--- config.mk ---
export PLATFORM = asap7
export DESIGN_NAME = light_interval_timer
export DESIGN_NICKNAME = d
export VERILOG_FILES = /design/src/rtl/light_interval_timer.sv
export SDC_FILE = /design/constraint.sdc
export NUM_CORES = 1
export LEC_CHECK = 0
export BUFFER_PORTS_ARGS = -buffer_cell BUFx2_ASAP7_75t_R
export CORE_MARGIN = 0.75
export CORE_UTILIZATION = 40
export CORNER = TC
export CTS_BUF_LIST = BUFx4_ASAP7_75t_R BUFx8_ASAP7_75t_R BUFx16f_ASAP7_75t_R
export CTS_CLUSTER_DIAMETER = 25
export CTS_CLUSTER_SIZE = 24
export DETAILED_ROUTE_END_ITERATION = 7
export PLACE_DENSITY = 0.57
export SETUP_SLACK_MARGIN = 30.0
export SLEW_MARGIN = 15
export SYNTH_ARGS = -nofsm -noshare
export SYNTH_HDL_FRONTEND = slang
export SYNTH_SLANG_ARGS = --single-unit
--- constraint.sdc ---
# times in ps, capacitances in fF
create_clock -name clk -period 720 [get_ports clk]
set_input_delay 216 -clock clk [delete_from_list [all_inputs] [get_ports clk]]
set_output_delay 216 -clock clk [all_outputs]
set_load 5 [all_outputs]
--- src/rtl/light_interval_timer.sv ---
// light_interval_timer
//   Seconds-resolution down-counter for the traffic-light controller. A prescaler divides clk
//   into 1 s ticks. Each tick decrements out. Terminal count is reported as a one-cycle done
//   pulse and as an expired level.
//
// Parameters
//   TICKS_PER_SEC  clk cycles per 1 s tick (>= 2)
//   CNT_W          width of init/out in seconds
//
// Ports
//   clk      system clock, rising edge
//   rst      asynchronous active-low reset
//   en       count enable; 0 pauses out and prescaler
//   load     load init into out; has priority over en
//   init     interval in seconds, sampled when load=1
//   out      seconds remaining
//   tick     1-cycle pulse on the edge where out decrements
//   done     1-cycle pulse on the edge where out counts 1->0
//   expired  high while in DONE
//   state    debug: 00 IDLE, 01 RUN, 10 PAUSE, 11 DONE
module light_interval_timer #(
  parameter int unsigned TICKS_PER_SEC = 50000000,
  parameter int unsigned CNT_W         = 4
) (
  input  logic             clk,
  input  logic             rst,
  input  logic             en,
  input  logic             load,
  input  logic [CNT_W-1:0] init,
  output logic [CNT_W-1:0] out,
  output logic             tick,
  output logic             done,
  output logic             expired,
  output logic [1:0]       state
);

  localparam int unsigned    PreW   = $clog2(TICKS_PER_SEC);
  localparam logic [PreW-1:0] PreMax = PreW'(TICKS_PER_SEC - 1);

  typedef enum logic [1:0] {
    StIdle  = 2'b00,
    StRun   = 2'b01,
    StPause = 2'b10,
    StDone  = 2'b11
  } state_e;

  state_e           state_q, state_d;
  logic [PreW-1:0]  pre_q, pre_d;
  logic [CNT_W-1:0] out_q, out_d;
  logic             tick_q, tick_d;
  logic             done_q, done_d;
  logic             expired_q, expired_d;

  always_comb begin
    state_d = state_q;
    pre_d   = pre_q;
    out_d   = out_q;
    tick_d  = 1'b0;
    done_d  = 1'b0;

    if (load) begin
      // Load wins over any tick that would have landed on this edge.
      out_d = init;
      pre_d = '0;
      if (init == '0) begin
        state_d = StDone;
      end else if (en) begin
        state_d = StRun;
      end else begin
        state_d = StPause;
      end
    end else begin
      unique case (state_q)
        StIdle: begin
        end
        // PAUSE with en=1 steps the prescaler on the resume edge, so the held
        // fraction of a second is not lost.
        StRun, StPause: begin
          if (!en) begin
            state_d = StPause;
          end else begin
            state_d = StRun;
            if (pre_q == PreMax) begin
              pre_d  = '0;
              out_d  = out_q - 1'b1;
              tick_d = 1'b1;
              if (out_q == CNT_W'(1)) begin
                done_d  = 1'b1;
                state_d = StDone;
              end
            end else begin
              pre_d = pre_q + 1'b1;
            end
          end
        end
        StDone: begin
          out_d = '0;
        end
        default: state_d = StIdle;
      endcase
    end

    expired_d = (state_d == StDone);
  end

  always_ff @(posedge clk or negedge rst) begin
    if (!rst) begin
      state_q   <= StIdle;
      pre_q     <= '0;
      out_q     <= '0;
      tick_q    <= 1'b0;
      done_q    <= 1'b0;
      expired_q <= 1'b0;
    end else begin
      state_q   <= state_d;
      pre_q     <= pre_d;
      out_q     <= out_d;
      tick_q    <= tick_d;
      done_q    <= done_d;
      expired_q <= expired_d;
    end
  end

  assign out     = out_q;
  assign tick    = tick_q;
  assign done    = done_q;
  assign expired = expired_q;
  assign state   = state_q;

endmodule

--- asap7_excerpts/config.mk ---
# Excerpt of asap7/config.mk
# The design's config.mk overrides what is set with ?=.
export DONT_USE_CELLS          = *x1p*_ASAP7* *xp*_ASAP7*
export DONT_USE_CELLS          += SDF* ICG*
export PLACE_DENSITY ?= 0.60
export MIN_ROUTING_LAYER       ?= M2
export MIN_CLK_ROUTING_LAYER   ?= M4
export MAX_ROUTING_LAYER       ?= M7
--- asap7_excerpts/tech.lef ---
# Excerpt of asap7/lef/asap7_tech_1x_201209.lef
LAYER M2
  TYPE ROUTING ;
  DIRECTION HORIZONTAL ;
  WIDTH 0.018 ;
  PITCH 0.045 0.036 ;
END M2
LAYER M3
  TYPE ROUTING ;
  DIRECTION VERTICAL ;
  PITCH 0.036 ;
  WIDTH 0.018 ;
END M3
LAYER M4
  TYPE ROUTING ;
  DIRECTION HORIZONTAL ;
  PITCH 0.048 ;
  WIDTH 0.024 ;
END M4
LAYER M5
  TYPE ROUTING ;
  DIRECTION VERTICAL ;
  PITCH 0.048 ;
  WIDTH 0.024 ;
END M5
LAYER M6
  TYPE ROUTING ;
  DIRECTION HORIZONTAL ;
  PITCH 0.064 ;
  WIDTH 0.032 ;
END M6
LAYER M7
  TYPE ROUTING ;
  DIRECTION VERTICAL ;
  PITCH 0.064 ;
  WIDTH 0.032 ;
  TYPE ROUTING ;
  DIRECTION VERTICAL ;
END M7
# Excerpt of asap7/lef/asap7sc7p5t_28_R_1x_220121a.lef
SITE asap7sc7p5t
  CLASS CORE ;
  SIZE 0.054 BY 0.270 ;
END asap7sc7p5t
--- asap7_excerpts/setRC.tcl ---
# Excerpt of asap7/setRC.tcl
# Resistance in kohm and capacitance in fF, per um of wire. Final timing uses extracted values instead.
set_layer_rc -layer M2 -resistance 4.62311E-02 -capacitance 1.84542E-01
set_layer_rc -layer M3 -resistance 3.63251E-02 -capacitance 1.53955E-01
set_layer_rc -layer M4 -resistance 2.03083E-02 -capacitance 1.89434E-01
set_layer_rc -layer M5 -resistance 1.93005E-02 -capacitance 1.71593E-01
set_layer_rc -layer M6 -resistance 1.18619E-02 -capacitance 1.76146E-01
set_layer_rc -layer M7 -resistance 1.25311E-02 -capacitance 1.47030E-01
set_wire_rc -signal -resistance 3.23151E-02 -capacitance 1.73323E-01
set_wire_rc -clock -resistance 5.13971E-02 -capacitance 1.44549E-01
--- asap7_excerpts/cells.lib ---
/* Parts of the Liberty data used for synthesis and timing (excerpt, values as in the source). It
   holds, for a selection of cell families, the type with the most total area after synthesis. Some
   cells of the worst setup path after synthesis are included. Some of that path's arcs have their
   delay table, with only the index points near the path's slews and loads. Where several tables fit
   an arc's edges, the slowest sets its delay; tables that set no delay on this path are left out.
   Further tables are examples, with their first few index points only. All files have the units and
   conditions of the first. Other cells, attributes and tables are omitted. */
/* asap7/lib/NLDM/asap7sc7p5t_INVBUF_RVT_TT_nldm_220122.lib.gz */
library (asap7sc7p5t_INVBUF_RVT_TT_nldm_211120) {
  delay_model : table_lookup;
  capacitive_load_unit (1,ff);
  leakage_power_unit : "1pW";
  time_unit : "1ps";
  voltage_unit : "1V";
  nom_temperature : 25;
  nom_voltage : 0.7;
  operating_conditions (PVT_0P7V_25C) {
    process : 1;
    temperature : 25;
    voltage : 0.7;
  }
  lu_table_template (delay_template_7x7_x1) {
    variable_1 : input_net_transition;
    variable_2 : total_output_net_capacitance;
  }
  cell (BUFx2_ASAP7_75t_R) {
    area : 0.0729;
    pin (Y) {
      direction : output;
      function : "A";
      timing () {
        related_pin : "A";
        timing_sense : positive_unate;
        timing_type : combinational;
        cell_fall (delay_template_7x7_x1) {
          index_1 ("10, 20");
          index_2 ("5.76, 11.52");
          values ( \
            "28.4881, 38.1668", \
            "32.0155, 41.7962" \
          );
        }
      }
    }
    pin (A) {
      direction : input;
      capacitance : 0.534279;
    }
  }
  cell (INVx1_ASAP7_75t_R) {
    area : 0.04374;
    pin (Y) {
      direction : output;
      function : "!A";
      timing () {
        related_pin : "A";
        timing_sense : negative_unate;
        timing_type : combinational;
        cell_fall (delay_template_7x7_x1) {
          index_1 ("5, 10, 20");
          index_2 ("1.44, 2.88, 5.76");
          values ( \
            "8.39622, 13.0781, 22.4237", \
            "10.1596, 14.8368, 24.1492", \
            "13.3743, 18.4017, 27.697" \
          );
        }
      }
    }
    pin (A) {
      direction : input;
      capacitance : 0.619928;
    }
  }
}
/* asap7/lib/NLDM/asap7sc7p5t_OA_RVT_TT_nldm_211120.lib.gz */
library (asap7sc7p5t_OA_RVT_TT_nldm_211120) {
  lu_table_template (delay_template_7x7_x1) {
    variable_1 : input_net_transition;
    variable_2 : total_output_net_capacitance;
  }
  cell (OA21x2_ASAP7_75t_R) {
    area : 0.10206;
    pin (Y) {
      direction : output;
      function : "(A1 * B) + (A2 * B)";
      timing () {
        related_pin : "A1";
        timing_sense : positive_unate;
        timing_type : combinational;
        cell_fall (delay_template_7x7_x1) {
          index_1 ("20, 40");
          index_2 ("1.44, 2.88, 5.76");
          values ( \
            "27.6404, 31.1131, 36.8611", \
            "32.2388, 35.7356, 41.5246" \
          );
        }
      }
    }
    pin (A1) {
      direction : input;
      capacitance : 0.554684;
    }
    pin (A2) {
      direction : input;
      capacitance : 0.584891;
    }
    pin (B) {
      direction : input;
      capacitance : 0.572654;
    }
  }
}
/* asap7/lib/NLDM/asap7sc7p5t_SEQ_RVT_TT_nldm_220123.lib */
library (asap7sc7p5t_SEQ_RVT_TT_nldm_220123) {
  power_lut_template (passive_power_template_7x1) {
    variable_1 : input_transition_time;
  }
  cell (DFFASRHQNx1_ASAP7_75t_R) {
    area : 0.37908;
    leakage_power () {
      value : 288.555;
    }
    pin (QN) {
      direction : output;
      function : "IQN";
    }
    pin (CLK) {
      direction : input;
      capacitance : 0.462899;
      internal_power () {
        when : "(!D * !RESETN * !SETN * !QN)";
        rise_power (passive_power_template_7x1) {
          index_1 ("5, 10, 20");
          values ( \
            "0.267014, 0.264108, 0.259228" \
          );
        }
      }
    }
    pin (D) {
      direction : input;
      capacitance : 0.561679;
    }
    pin (RESETN) {
      direction : input;
      capacitance : 0.73979;
    }
    pin (SETN) {
      direction : input;
      capacitance : 1.07945;
    }
    ff (IQN,IQNN) {
      clear : "!SETN";
      clocked_on : "CLK";
      next_state : "!D";
      preset : "!RESETN";
    }
  }
}
/* asap7/lib/NLDM/asap7sc7p5t_SIMPLE_RVT_TT_nldm_211120.lib.gz */
library (asap7sc7p5t_SIMPLE_RVT_TT_nldm_211120) {
  lu_table_template (delay_template_7x7_x1) {
    variable_1 : input_net_transition;
    variable_2 : total_output_net_capacitance;
  }
  power_lut_template (power_template_7x7_x1) {
    variable_1 : input_transition_time;
    variable_2 : total_output_net_capacitance;
  }
  cell (AND2x2_ASAP7_75t_R) {
    area : 0.08748;
    pin (Y) {
      direction : output;
      function : "(A * B)";
      timing () {
        related_pin : "B";
        timing_sense : positive_unate;
        timing_type : combinational;
        cell_rise (delay_template_7x7_x1) {
          index_1 ("5, 10, 20");
          index_2 ("1.44, 2.88, 5.76");
          values ( \
            "19.3874, 22.9997, 29.2926", \
            "21.042, 24.6474, 30.9179", \
            "24.0901, 27.6689, 33.958" \
          );
        }
      }
    }
    pin (A) {
      direction : input;
      capacitance : 0.483326;
    }
    pin (B) {
      direction : input;
      capacitance : 0.526322;
    }
  }
  cell (AND3x1_ASAP7_75t_R) {
    area : 0.08748;
    leakage_power () {
      value : 100.76;
    }
    pin (Y) {
      direction : output;
      function : "(A * B * C)";
    }
    pin (A) {
      direction : input;
      capacitance : 0.589755;
    }
    pin (B) {
      direction : input;
      capacitance : 0.553015;
    }
    pin (C) {
      direction : input;
      capacitance : 0.55229;
    }
  }
  cell (NAND2x1_ASAP7_75t_R) {
    area : 0.08748;
    leakage_power () {
      value : 91.2355;
    }
    pin (Y) {
      direction : output;
      function : "(!A) + (!B)";
    }
    pin (A) {
      direction : input;
      capacitance : 0.990183;
    }
    pin (B) {
      direction : input;
      capacitance : 0.990331;
    }
  }
  cell (OR3x1_ASAP7_75t_R) {
    area : 0.08748;
    leakage_power () {
      value : 98.7865;
    }
    pin (Y) {
      direction : output;
      function : "(A) + (B) + (C)";
      internal_power () {
        related_pin : "C";
        rise_power (power_template_7x7_x1) {
          index_1 ("5, 10, 20");
          index_2 ("0.72, 1.44");
          values ( \
            "0.0965984, 0.10064", \
            "0.0930368, 0.0970033", \
            "0.0893297, 0.0924312" \
          );
        }
      }
    }
    pin (A) {
      direction : input;
      capacitance : 0.591509;
    }
    pin (B) {
      direction : input;
      capacitance : 0.553062;
    }
    pin (C) {
      direction : input;
      capacitance : 0.553348;
    }
  }
  cell (OR4x1_ASAP7_75t_R) {
    area : 0.10206;
    pin (Y) {
      direction : output;
      function : "(A) + (B) + (C) + (D)";
      timing () {
        related_pin : "C";
        timing_sense : positive_unate;
        timing_type : combinational;
        cell_fall (delay_template_7x7_x1) {
          index_1 ("20, 40, 80");
          index_2 ("0.72, 1.44, 2.88");
          values ( \
            "39.0437, 43.1296, 49.7185", \
            "42.902, 46.9748, 53.553", \
            "48.9047, 53.1594, 59.9944" \
          );
        }
      }
    }
    pin (A) {
      direction : input;
      capacitance : 0.596175;
    }
    pin (B) {
      direction : input;
      capacitance : 0.551855;
    }
    pin (C) {
      direction : input;
      capacitance : 0.547777;
    }
    pin (D) {
      direction : input;
      capacitance : 0.567232;
    }
  }
  cell (XOR2x2_ASAP7_75t_R) {
    area : 0.16038;
    leakage_power () {
      value : 239.295;
    }
    pin (Y) {
      direction : output;
      function : "(A * !B) + (!A * B)";
      timing () {
        related_pin : "B";
        timing_sense : negative_unate;
        timing_type : combinational;
        when : "A";
        cell_rise (delay_template_7x7_x1) {
          index_1 ("10, 20");
          index_2 ("1.44, 2.88");
          values ( \
            "34.2749, 38.0655", \
            "37.7394, 41.5295" \
          );
        }
      }
    }
    pin (A) {
      direction : input;
      capacitance : 0.920837;
    }
    pin (B) {
      direction : input;
      capacitance : 0.972031;
    }
  }
}
# --- Word level (Yosys, flattened, before mapping) ---
# Cells that the tools add are included.
classes:
  muxes: 24
  eq_ne: 8
  n_reduce_logical: 7
  addsub: 2
ops:
  columns: ["operator", "n"]
  rows:
  - ["$mux W26", 4]
  - ["$add A26 B1 Y26 const B", 1]
  - ["$eq A26 B26 Y1 const B", 1]
  - ["$mux W2", 7]
  - ["$mux W4", 3]
  - ["$mux W1", 9]
  - ["$pmux W4 S2", 1]
  - ["$eq A2 B2 Y1 const B", 3]
  - ["$ne A3 B3 Y1 const B", 2]
  - ["$eq A4 B1 Y1 const B", 1]
  - ["$logic_not A4 Y1", 1]
  - ["$reduce_bool A2 Y1", 2]
  - ["$sub A4 B1 Y4 const B", 1]
  - ["$reduce_and A3 Y1", 1]
  - ["$reduce_bool A3 Y1", 1]
  - ["$eq A2 B1 Y1 const B", 1]
  - ["$reduce_and A2 Y1", 1]
  - ["$reduce_or A2 Y1", 1]
word_totals:
  ff_bits: 35
  elab_cells: 47
  in_bits: 8

# --- Longest topological paths before layout ---
depth:
  ltp_word: 7
  depth_mapped: 7
  depth_no_buf: 5

# --- Worst setup path after synthesis ---
# OpenSTA, ideal clock, no wires.
synth_path:
  path_type: "input to register"
  start: "input en"
  end: "register pre_q[9]"
  n_path_buf: 1
  setup_time_ps: 18.8
  setup_slack_ps: 311.8
  required_time_ps: 701.2
  cell_stages: 6
  t_arrival_ps: 389.4
  cell_sequence: "INVx1 -> OA21x2 -> BUFx2 -> OR4x1 -> XOR2x2 -> AND2x2"
synth_between:
  elab_chain_cells: 2
synth_rtl:
  columns: ["item", "line_no", "source"]
  rows:
  - ["start, declared", "27", "input logic en,"]
  - ["$reduce_bool A2 Y1 (no line)", null, null]
  - ["$reduce_and A2 Y1 (no line)", null, null]
  - ["end signal, assigned", "116", "pre_q <= pre_d;"]
  - ["end, declared", "48", "logic [PreW-1:0] pre_q, pre_d;"]
# Every way passes these cells.
# A chain may end at the register's enable or synchronous reset.

# --- Worst setup path after layout ---
layout_path:
  start: "input load"
  end: "register pre_q[14]"
layout_between:
  elab_chain_cells: 2
layout_rtl:
  columns: ["item", "line_no", "source"]
  rows:
  - ["start, declared", "28", "input logic load,"]
  - ["$reduce_bool A2 Y1 (no line)", null, null]
  - ["$reduce_and A2 Y1 (no line)", null, null]
# Several ways; a longest one is shown, not always the timed one.

# --- Use of the excerpt's cells after synthesis ---
synth_cell_usage:
  columns: ["lib_cell", "n", "total_area_um2"]
  rows:
  - ["DFFASRHQNx1", 35, 13.268]
  - ["OR3x1", 25, 2.187]
  - ["OR4x1", 15, 1.531]
  - ["AND3x1", 16, 1.400]
  - ["AND2x2", 15, 1.312]
  - ["XOR2x2", 8, 1.283]
  - ["NAND2x1", 14, 1.225]
  - ["INVx1", 22, 0.962]
  - ["OA21x2", 6, 0.612]
  - ["BUFx2", 5, 0.364]
  - ["types not in the excerpt (17)", 60, 6.867]
  - ["total", 221, 31.012]

# --- Slew, load and delay along the worst setup path after synthesis ---
# OpenSTA, ideal clock, no wires.
synth_path_start:
  path_type: "input to register"
  input_arrival_ps: 216.0
synth_arcs:
  columns: ["lib_cell", "arc", "edge_in_out", "in_slew_ps", "load_cap_fF", "arc_delay_ps", "out_arrival_ps"]
  rows:
  - ["INVx1", "A -> Y", "rise -> fall", 0.0, 3.89, 14.6, 230.6]
  - ["OA21x2", "A1 -> Y", "fall -> fall", 27.5, 1.47, 29.4, 260.1]
  - ["BUFx2", "A -> Y", "fall -> fall", 11.7, 6.72, 30.7, 290.8]
  - ["OR4x1", "C -> Y", "fall -> fall", 26.8, 1.51, 44.7, 335.5]
  - ["XOR2x2", "B -> Y", "fall -> rise", 19.9, 0.53, 35.3, 370.8]
  - ["AND2x2", "B -> Y", "rise -> rise", 9.4, 0.56, 18.7, 389.4]
synth_path_end:
  t_arrival_ps: 389.4
  required_time_ps: 701.2
  setup_slack_ps: 311.8

==> impl_metrics.yaml <==
drt:
  drt_wl_total_um: 586
  first_pass_iters: 3
  drc: 0
  wl_m2_um: 250
  vias: 2238
  antenna_left: 0
  post_drt_wl_per_cell_um: 1.74
  routed-wl-m4_um: 44
  viasPerCell: 6.64
  route.m3.wl_um: 278
  drt_iter0_drc: 44
sta:
  relSlewSlack_pct: 50.1
  final_max_slew_viol_count: 0
  clock.fmax_ghz: 2.21
  worst_pin_slew_ps: 160
  finalCritPeriodShare_pct: 62.8
  finalHoldViolations: 0
  rsz0062_at_grt: "false"
  setup-violations-final: 0
  period_needed_ps: 452
  worst_clock_skew_ps: 3.36
  fin_setup_tns_ps: 0
cells_and_area:
  multiInputGateArea_um2: 16.3
  final_util_pct: 47.4
  nets: 280
  fillers: 430
  finalInstanceArea_um2: 35.8
  final_cells: 337
  regArea_um2: 13.3
  syn_to_final_growth_pct: 15.5
  drive_above_1_share_pct: 24.9
  diodes: 0
clocking:
  clk_pin_slew_worst_paths_ps: 23
  cts_setup_buffers: 0
  root_buffer: "BUFx4"
  h-tree-depth: 2
  cts_buffers: 5
  cts_num_sinks: 35
  cts_buffer_depth: 2
  cts_tree: "done"
  cts_resized: 0
  postCtsHoldBufs: 0
  clk-insertion-delay-late_ps: 56
setup_path:
  crit_path_start_kind: "primary input"
  cp-end-kind: "register"
  crit_arrival_ps: 490
  slowest_stage: "OR5x1"
  cp_max_fo: 17
  worstSetupPathType: "in -> reg"
  r2r_slack_ps: 361
  required_ps: 758
  cpPeakStageDelay_ps: 72
  path_cells: "BUFx2 -> INVx1 -> OA21x2 -> OR5x1 -> XOR2x2 -> AND2x2"
  reg2reg_depth: 5
power:
  p_per_area_nw_per_um2: 2540
  irDropWorstVdd_mv: 0.938
  p_sw_uw: 34.7
  p_clk_share_pct: 38.9
  pwr-share-seq_pct: 41.1
  netSwitchingFraction_pct: 38.2
  comb_power_share_pct: 20.0
  intPower_uw: 56.2
  finalPower_uw: 91.0
  p_leak_uw: 0.0232
place:
  dp_cells: 329
  placed_cell_area_um2: 35.1
  port_buffers: 16
  place.gp.congestion: 0.568
  dp_hpwl_um: 432
die:
  initial_core_util_pct: 41.0
  die_h_um: 10.3
  ios: 17
  rows: 32
  dieWidth_um: 10.3
  core_area_um2: 75.6
  die-area_um2: 106
yosys:
  yosys_register_bits: 35
  synth_warnings: 1
  synth.area.top_cells: "DFFASRHQNx1, OR3x1, OR4x1, OR5x1, AND3x1"
  synth.top_cell.area_share_pct: 42.8
  postSynth.asyncResetShare_pct: 100
  seq_area_frac_synth_pct: 42.8
  synthFlopType: "DFFASRHQNx1"
  yosys.area.top_type: "DFFASRHQNx1"
  synth_cell_types: 27
  synth_common_cells: "DFFASRHQNx1, OR3x1, INVx1"
  syn_area_um2: 31.0
  syn_area_per_cell_um2: 0.140
  yosysMostFrequentCell: "DFFASRHQNx1"
  synth_cells: 221
worst_hold_path:
  hold_depth: 2
  worstHoldPathType: "reg -> reg"
global_route:
  grt_usage_pct: 7.09
  grt_pass1_vias: 1989
  grt_max_degree: 36
  grt_overflow: 0
  grt_pass1_wl_um: 984
run_status:
  status: "completed"
job:
  cap_viol_max_count: 0
sequential cells by signal, summed over array words and instances (netlist names):
register / count
expired: 1
out: 4
state: 2
done: 1
tick: 1
pre_q: 26
worst max-delay path: cells and delay by family:
family | cells | cell delay (ps)
simple gates | 2 | 91
buf+inv | 2 | 83
compound gates | 1 | 52
xor+xnor | 1 | 43
power by group through the flow:
stage	logic [uW]	registers, uW	clock network [uW]
global route	19.5	37.5	37.6
finish	18.2	37.4	35.4
global placement	18.2	38.5	0
detailed placement	18.3	38.5	0
floorplan	14.1	38.3	0
CTS	18.3	37.4	36.2
per-stage QoR:
step                      hold slack [ps]  setup slack (ps)
after floorplan                      68.3               312
after global placement               71.1               213
after detailed placement             71.0               210
after CTS                            71.1               267
after global routing                 73.4               257
final                                70.8               268
routing by layer:
layer	global-route usage [%]	part of all wire, %
M2	17.7	43
M3	13.6	47
M4	1.61	7.5
M5	1.60	2.2
M6	0	0
M7	0	0
area by class of cell:
class | count | share of cell area (%)
clock buffer | 5 | 1.42
clock inverter | 3 | 0.651
inverter | 22 | 2.69
multi-input combinational | 157 | 45.5
sequential | 35 | 37.0
tap | 64 | 5.21
tie | 35 | 4.27
timing repair buffer | 16 | 3.26
placed cells by master (no fill, tap or decap), types with 3 or more instances in the layout:
master	instances
AND2x2	15
AND3x1	16
AO32x1	3
BUFx2	16
BUFx4	5
DFFASRHQNx1	35
INVx1	22
NAND2x1	14
NOR2x1	10
OA211x2	3
OA21x2	6
OAI21x1	6
OR2x2	7
OR3x1	25
OR4x1	15
OR5x1	13
TIEHIx1	35
XNOR2x2	3
XOR2x2	8
worst paths after layout:
| check | from | end |
|---|---|---|
| max | load | pre_q[14]$_DFFE_PN0P_ |
| max reg2reg | pre_q[1]$_DFFE_PN0P_ | pre_q[14]$_DFFE_PN0P_ |
| min reg2reg | pre_q[4]$_DFFE_PN0P_ | pre_q[4]$_DFFE_PN0P_ |
| max in group asynchronous | rst | tick$_DFF_PN0_ |
| min | pre_q[4]$_DFFE_PN0P_ | pre_q[4]$_DFFE_PN0P_ |
| min in group asynchronous | rst | pre_q[1]$_DFFE_PN0P_ |
cells by family (layout without fill, tap and decap cells):
family / after synthesis / after routing / share of synthesized area [%]
XOR/XNOR: 11 / 11 / 5.69
flip-flops: 35 / 35 / 42.8
AO/OA/AOI/OAI: 28 / 28 / 11.1
buffers and inverters: 28 / 46 / 4.56
AND/OR/NAND/NOR: 118 / 118 / 35.7
other: 1 / 35 / 0.141
(Power assumes the default switching activity.)
